$ cat src/rtl/tdc_meas_ctrl.sv
// tdc_meas_ctrl: launch/capture/decode/average sequencer for one TDC delay line
module tdc_meas_ctrl #(
  parameter int N            = 64,
  parameter int AVG_LOG2_MAX = 3,
  parameter int CNT_W        = $clog2(N + 1),
  parameter int ACC_W        = CNT_W + AVG_LOG2_MAX
) (
  input  logic             clk,
  input  logic             rst_n,
  input  logic             start_i,
  input  logic [3:0]       settle_i,
  input  logic [1:0]       avg_log2_i,
  output logic             launch_o,
  input  logic [N-1:0]     taps_i,
  output logic             busy_o,
  output logic [CNT_W-1:0] result_o,
  output logic             bubble_o,
  output logic             valid_o,
  input  logic             ready_i
);
  localparam logic [2:0] IDLE   = 3'd0;
  localparam logic [2:0] LAUNCH = 3'd1;
  localparam logic [2:0] WAIT   = 3'd2;
  localparam logic [2:0] RELAX1 = 3'd3;
  localparam logic [2:0] RELAX2 = 3'd4;
  localparam logic [2:0] DONE   = 3'd5;
  localparam logic [1:0] K_MAX  = 2'(AVG_LOG2_MAX);

  logic [2:0]       state;
  logic [3:0]       s_q;
  logic [3:0]       wait_cnt;
  logic [1:0]       k_q;
  logic [1:0]       k_clamped;
  logic [2:0]       smp_cnt;
  logic [3:0]       n_smp;
  logic             last_smp;
  logic [N-1:0]     cap_q;
  logic [ACC_W-1:0] acc;
  logic             bub_q;
  logic [CNT_W-1:0] cnt;
  logic             seen0;
  logic             smp_bub;

  assign busy_o    = state != IDLE;
  assign k_clamped = avg_log2_i > K_MAX ? K_MAX : avg_log2_i;
  assign n_smp     = 4'd1 << k_q;
  assign last_smp  = {1'b0, smp_cnt} == n_smp - 4'd1;

  // thermometer decode of the captured taps: leading run of ones plus bubble detect
  always_comb begin
    cnt     = '0;
    seen0   = 1'b0;
    smp_bub = 1'b0;
    for (int i = 0; i < N; i++) begin
      if (!cap_q[i]) seen0 = 1'b1;
      else if (seen0) smp_bub = 1'b1;
      else cnt = cnt + 1'b1;
    end
  end

  // measurement sequencer: launch, settle, capture, relax, accumulate, report
  always_ff @(posedge clk or negedge rst_n) begin
    if (!rst_n) begin
      state    <= IDLE;
      s_q      <= '0;
      wait_cnt <= '0;
      k_q      <= '0;
      smp_cnt  <= '0;
      cap_q    <= '0;
      acc      <= '0;
      bub_q    <= 1'b0;
      launch_o <= 1'b0;
      valid_o  <= 1'b0;
      result_o <= '0;
      bubble_o <= 1'b0;
    end else begin
      case (state)
        IDLE: if (start_i) begin
          s_q      <= settle_i;
          k_q      <= k_clamped;
          acc      <= '0;
          smp_cnt  <= '0;
          bub_q    <= 1'b0;
          launch_o <= 1'b1;
          state    <= LAUNCH;
        end
        LAUNCH: begin
          wait_cnt <= s_q;
          if (s_q == 4'd0) begin
            cap_q    <= taps_i;
            launch_o <= 1'b0;
            state    <= RELAX1;
          end else state <= WAIT;
        end
        WAIT: begin
          wait_cnt <= wait_cnt - 4'd1;
          if (wait_cnt == 4'd1) begin
            cap_q    <= taps_i;
            launch_o <= 1'b0;
            state    <= RELAX1;
          end
        end
        RELAX1: begin
          acc   <= acc + ACC_W'(cnt);
          bub_q <= bub_q | smp_bub;
          state <= RELAX2;
        end
        RELAX2: begin
          if (last_smp) begin
            valid_o  <= 1'b1;
            result_o <= CNT_W'(acc >> k_q);
            bubble_o <= bub_q;
            state    <= DONE;
          end else begin
            smp_cnt  <= smp_cnt + 3'd1;
            launch_o <= 1'b1;
            state    <= LAUNCH;
          end
        end
        DONE: if (ready_i) begin
          valid_o <= 1'b0;
          state   <= IDLE;
        end
        default: state <= IDLE;
      endcase
    end
  end
endmodule

$ cat config.mk
export PLATFORM = asap7
export DESIGN_NAME = tdc_meas_ctrl
export DESIGN_NICKNAME = d
export VERILOG_FILES = /design/src/rtl/tdc_meas_ctrl.sv
export SDC_FILE = /design/constraint.sdc
export NUM_CORES = 1
export LEC_CHECK = 0
export ABC_AREA = 1
export BUFFER_PORTS_ARGS = -buffer_cell BUFx4_ASAP7_75t_R
export CORE_AREA = 1 1 12.8 15.3
export CORNER = TC
export CTS_CLUSTER_DIAMETER = 50
export CTS_CLUSTER_SIZE = 24
export DETAILED_ROUTE_END_ITERATION = 8
export DIE_AREA = 0 0 13.8 16.3
export PLACE_DENSITY = 0.82
export SYNTH_ARGS = -nofsm -noshare
export SYNTH_HDL_FRONTEND = slang
export SYNTH_SLANG_ARGS = --single-unit
$ cat constraint.sdc
# times in ps, capacitances in fF
create_clock -name clk -period 1070 [get_ports clk]
set_clock_uncertainty 10 [all_clocks]
set_input_delay 53.5 -clock clk [delete_from_list [all_inputs] [get_ports clk]]
set_output_delay 53.5 -clock clk [all_outputs]
set_load 3 [all_outputs]
==> results.toml, run 1 <==
[run_status]
status = "completed"

[setup_path]
r2r.worst_path.cells = 38
crit_fanout = 5
rrSetupSlack_ps = 45
cpPeakStageDelay_ps = 78
path_class = "flop to flop"
endpoint_kind = "flop"
startpoint_type = "flop"
cpMaxStageDelayCell = "DFFASRHQNx1"
critPathBufInv = 1
cp.required_ps = 1110
r2r-end = "acc[8]$_DFFE_PN0P_"
r2r-start = "cap_q[3]$_DFFE_PN0P_"
cp_top_family = "simple AND/OR/NAND/NOR gates"
cp_data_arrival_time_ps = 1065

[power]
pwr-share-clk_pct = 8.5
p_sw_mw = 0.307
power.internal_mw = 0.384
switching_share_pct = 44.5
total_power_mw = 0.691
p_leak_nw = 86.5
ir_drop_mv = 2.77
power.density_mw_per_mm2 = 5830
combPwrFrac_pct = 55.9
seq_power_share_pct = 35.6

[run]
cap_violations = 0

[floorplanning]
fp-row-count = 52
start_util_pct = 59.0
io_pins = 85
die_w_um = 13.8
core_um2 = 165
die_y_um = 16.3
dieArea_um2 = 225

[sta]
period_share_pct = 95.8
whs_ps = 5.13
maxSlewViolCount = 0
period_needed_ps = 1025
finalSetupViolCount = 0
hold_violations = 0
tightestPinTransition_ps = 256
fmax_mhz = 976
slew_headroom_pct = 20.1

[routing]
dr_wl_m4_um = 144
wl_um = 1860
routedWlPerCell_um = 1.74
vias = 7076
wl_m2_um = 586
dr.max_layer_used = "M5"
viasPerCell = 6.62
drc = 0
drtIter0Drc = 118
wl_m3_um = 1070
drtAntennaViolNets = 0
firstDrtPassIters = 3

[hold_path]
hp-start = "taps_i[49]"
min_path_cells = 2
min_to = "cap_q[49]$_DFFE_PN0P_"
min_path_type = "input port to flop"

[synthesis]
synth_seq_cells = 101
syn_area_um2 = 97.6
ys_seq_area_share_pct = 39.2
synth.distinct_cells = 33
synthArstFlopShare_pct = 100
synthFlopType = "DFFASRHQNx1"
yosys_warnings = 1
syn_area_per_cell_um2 = 0.134
syn_inst = 730

[finish]
nets = 1036
post-route-cell-area_um2 = 118
drive_gt1_share_pct = 29.5
num_antenna_cells = 0
syn_to_final_growth_pct = 21.4

[clocking]
cts_buffer_depth = 2
root_buffer = "BUFx4"
path_clk_slew_ps = 30
ctsResizeCount = 0
h-tree-depth = 3
cts_made_buffers = 9
cts.sinks = 101
clk_latency_ps = 68
tritoncts = "built"

[grt]
grt_pass1_vias = 6885
grt_overflow_total = 0
grt_max_degree = 102
grt_use_total_pct = 10.3
grt_first_pass_wirelength_um = 3060

[placement]
gp_congestion = 0.576
io_buffers = 84
dp_hpwl_um = 1410
placed_area_um2 = 112
[stage by stage]
stage	TNS (ps)	utilization, %	worst slack [ps]	instances
3_3_place_gp	0	67.8	56.3	997
3_5_place_dp	0	67.8	30.1	997
4_1_cts	0	69.5	24.7	1027
5_1_grt	-2.51	71.6	-2.51	1069
2_1_floorplan	0	-	89.4	830
6_report	0	71.6	45.3	1069
[cell usage after synthesis, types with 2 or more instances]
library cell	count	share of area, %
OR3x1	9	0.81
INVx1	113	5.1
AO221x1	2	0.30
AOI21x1	17	2.0
AND4x1	6	0.63
AO32x1	12	1.4
FAx1	2	0.42
BUFx2	24	1.8
AND2x2	31	2.8
NAND3x2	12	3.6
OR4x1	2	0.21
NAND3x1	2	0.33
DFFASRHQNx1	101	39
NOR2x1	55	4.9
XOR2x2	6	0.99
AOI22x1	2	0.30
AO22x1	3	0.40
NAND2x2	3	0.45
OAI22x1	4	0.60
NOR3x2	12	3.6
AO21x1	104	9.3
OA21x2	43	4.5
OAI21x1	31	3.7
OR2x2	6	0.54
NAND2x1	59	5.3
NOR2x2	3	0.45
AND3x1	53	4.8
OA211x2	8	0.96
[power groups by stage]
stage	clock network, mW	registers (mW)	logic [mW]
global placement	0	0.248	0.372
floorplan	0	0.236	0.343
finish	0.0587	0.246	0.386
detailed placement	0	0.250	0.378
CTS	0.0594	0.246	0.380
global route	0.0626	0.250	0.405
[cell usage in the layout (no fill, tap or decap), drive strengths merged, types with 12 or more instances in the layout]
cell type and instances:
AND2 31, AND3 53, AO21 104, AO32 12
AOI21 17, BUF 154, DFFASRHQN 101, INV 118
NAND2 62, NAND3 14, NOR2 58, NOR3 13
OA21 43, OAI21 31, TIEHI 101
[worst max-delay path by stage]
stage                          from                 end  slack, ps  cells past startpoint
6_report       cap_q[3]$_DFFE_PN0P_  acc[8]$_DFFE_PN0P_         45                     38
5_1_grt        cap_q[2]$_DFFE_PN0P_  acc[8]$_DFFE_PN0P_         -3                     38
4_1_cts        cap_q[3]$_DFFE_PN0P_  acc[9]$_DFFE_PN0P_         25                     40
3_5_place_dp   cap_q[3]$_DFFE_PN0P_  acc[9]$_DFFE_PN0P_         30                     40
3_3_place_gp   cap_q[3]$_DFFE_PN0P_  acc[9]$_DFFE_PN0P_         56                     40
2_1_floorplan  cap_q[3]$_DFFE_PN0P_  acc[9]$_DFFE_PN0P_         89                     40
[worst register-to-register path, delay by kind of cell, from the launching register on]
kind            cells  stage delay (ps)
flops               1               78
compound gates      4               76
simple gates       32              789
buf+inv             1               24
fa+ha+maj           1               30
[cell families (layout without fill, tap and decap cells)]
| group | count (synthesis) | count (layout) | share of synthesized area (%) |
|---|---|---|---|
| simple gates | 254 | 254 | 28.5 |
| compound gates | 228 | 228 | 23.9 |
| other cells | 1 | 101 | 0.0448 |
| xor+xnor | 6 | 6 | 0.986 |
| flops | 101 | 101 | 39.2 |
| fa+ha+maj | 2 | 2 | 0.418 |
| buf+inv | 138 | 273 | 6.92 |
[registers in the layout, indices dropped and copies added, names as in the netlist]
register  flops
valid_o       1
bubble_o      1
smp_cnt       3
bub_q         1
acc          10
cap_q        64
s_q           4
state         3
result_o      7
wait_cnt      4
launch_o      1
k_q           2
[per-layer routing]
| metal | GRT usage [%] | vias to the layer above |
|---|---|---|
| M7 | 0 | - |
| M3 | 24.2 | 363 |
| M2 | 20.0 | 3889 |
| M4 | 2.27 | 55 |
| M6 | 0 | 0 |
| M5 | 3.25 | 0 |
| M1 | - | 2769 |
[layout make-up]
type / instances / area [um^2]
Sequential cell: 101 / 38.3
Tap cell: 104 / 3.03
Clock buffer: 11 / 1.17
Inverter: 114 / 5.00
Fill cell: 817 / 46.9
Multi-Input combinational cell: 490 / 52.5
Clock inverter: 5 / 0.612
Timing Repair Buffer: 143 / 13.4
Tie cell: 101 / 4.42
[timing repair]
item / 4_1_cts / 5_1_grt
hold endpoints to repair: 14 / 13
hold buffers: 14 / 13
setup buffers: 0 / 29
setup endpoints to repair: 0 / 7
No activity file was read; power rests on OpenSTA's default activity.
==> run 2, diff against run 1 <==
Clock period 1070 ps to 1060 ps, I/O delays scaled along.
==> results.toml, run 2 (same netlist as run 1, synthesis figures left out) <==
[finish]
syn_to_final_growth_pct = 21.6
multi_input_area_um2 = 52.5
max_flop_register = "cap_q"
num-fill-cells = 813
largest_reg_flops = 64
reg_top3 = "cap_q (64), acc (10), result_o (7)"
final-seq-area_um2 = 38.3
num_antenna_cells = 0
nets = 1039
final-instance-count-excl-fill = 1071
drive_gt1_share_pct = 29.7
post-route-cell-area_um2 = 119
final_core_util_pct = 71.8
layout_common_cells = "INVx1, AO21x1, DFFASRHQNx1, TIEHIx1, BUFx4"
layout_commonest_cell = "INVx1"

[sta]
period_needed_ps = 1023
worst_slack_ps = 37.5
maxSlewViolCount = 0
fin_setup_tns_ps = 0
tightestPinTransition_ps = 257
period_share_pct = 96.5
slew_headroom_pct = 19.8
finalSetupViolCount = 0
fmax_mhz = 978
whs_ps = 9.97
hold_violations = 0

[power]
power.internal_mw = 0.389
p_leak_nw = 86.8
total_power_mw = 0.701
seq_power_share_pct = 35.5
ir_drop_mv = 2.88
power.density_mw_per_mm2 = 5910
pwr-share-clk_pct = 8.5
combPwrFrac_pct = 56.0
p_sw_mw = 0.312
switching_share_pct = 44.6

[setup_path]
rrSetupSlack_ps = 37
path_class = "flop to flop"
cp.required_ps = 1100
crit_fanout = 5
cpPeakStageDelay_ps = 81
cpMaxStageDelayCell = "DFFASRHQNx1"
endpoint_kind = "flop"
startpoint_type = "flop"
cp_data_arrival_time_ps = 1063
critPathMostFrequentCell = "NAND3x2"

[routing]
dr_wl_m4_um = 155
wl_m2_um = 595
routedWlPerCell_um = 1.77
wl_m3_um = 1090
wl_um = 1900
drc = 0
vias = 7130
firstDrtPassIters = 4
viasPerCell = 6.66
drtIter0Drc = 230
drtAntennaViolNets = 0

[placement]
dp_hpwl_um = 1430
dp_cells = 997
placed_area_um2 = 112
post-place-ws_ps = 19.5
gp_congestion = 0.576
io_buffers = 84

[floorplanning]
die_w_um = 13.8
start_util_pct = 59.0
fp-row-count = 52
core_um2 = 165
die_y_um = 16.3
io_pins = 85
dieArea_um2 = 225

[grt]
grt_overflow_total = 0
grt_first_pass_wirelength_um = 3100
grt_max_degree = 102
grt_pass1_vias = 6891
grt_use_total_pct = 10.4

[hold_path]
min_path_type = "input port to flop"

[clocking]
cts_made_buffers = 9
tritoncts = "built"
h-tree-depth = 3
root_buffer = "BUFx4"
cts.sinks = 101
cts_buffer_depth = 2
clk_latency_ps = 68
path_clk_slew_ps = 32

[run_status]
status = "completed"

[run]
cap_violations = 0
-- run 2: cell count changes in the layout (fill, tap and decap cells not counted), sizes merged --
cell	change
BUF	+2
-- run 2: repair_timing --
| item | in CTS | in global routing |
|---|---|---|
| endpoints found under the hold margin | 15 | 13 |
| endpoints found under the setup margin | 0 | 7 |
| setup buffers | 0 | 31 |
| gates resized for setup | 0 | 0 |
| hold buffers | 15 | 13 |
-- run 2: path summary, 6_finish.rpt --
check | endpoint | from | cells past startpoint
worst max-delay path | acc[8]$_DFFE_PN0P_ | cap_q[3]$_DFFE_PN0P_ | 38
worst min-delay path | cap_q[28]$_DFFE_PN0P_ | taps_i[28] | 3
worst max register to register | acc[8]$_DFFE_PN0P_ | cap_q[3]$_DFFE_PN0P_ | 38
worst min register to register | result_o[6]$_DFFE_PN0P_ | result_o[6]$_DFFE_PN0P_ | 1
max in group asynchronous | cap_q[52]$_DFFE_PN0P_ | rst_n | 1
min in group asynchronous | result_o[5]$_DFFE_PN0P_ | rst_n | 1
-- run 2: cell type report --
type                    instances  share of cell area, %
well taps                     104                   2.56
flip-flops and latches        101                   32.3
repair buffers                146                   11.5
multi-input cells             490                   44.2
tie cells                     101                   3.73
inverters                     114                   4.22
clock buffers                  10                  0.947
clock inverters                 5                  0.516
-- run 2: layer usage --
metal / up-vias / track usage [%] / share of wire (%)
M1: 2773 / - / -
M2: 3932 / 20.3 / 31
M3: 366 / 24.6 / 57
M4: 59 / 2.53 / 8.2
M5: 0 / 2.75 / 3.2
M6: 0 / 0 / 0
M7: - / 0 / 0
-- run 2: worst max-delay path: cells and delay by family, from the launching register on --
kind	cells	cell delay, ps
adder cells (fa/ha/maj)	1	25
flip-flops	1	81
AO/OA/AOI/OAI	4	83
AND/OR/NAND/NOR	30	742
buffers and inverters	3	54
-- run 2: power groups by stage --
stage	Sequential (mW)	Clock [mW]	Combinational (mW)
global placement	0.251	0	0.375
detailed placement	0.252	0	0.382
CTS	0.249	0.0602	0.384
finish	0.249	0.0597	0.393
floorplan	0.238	0	0.346
global route	0.253	0.0631	0.411
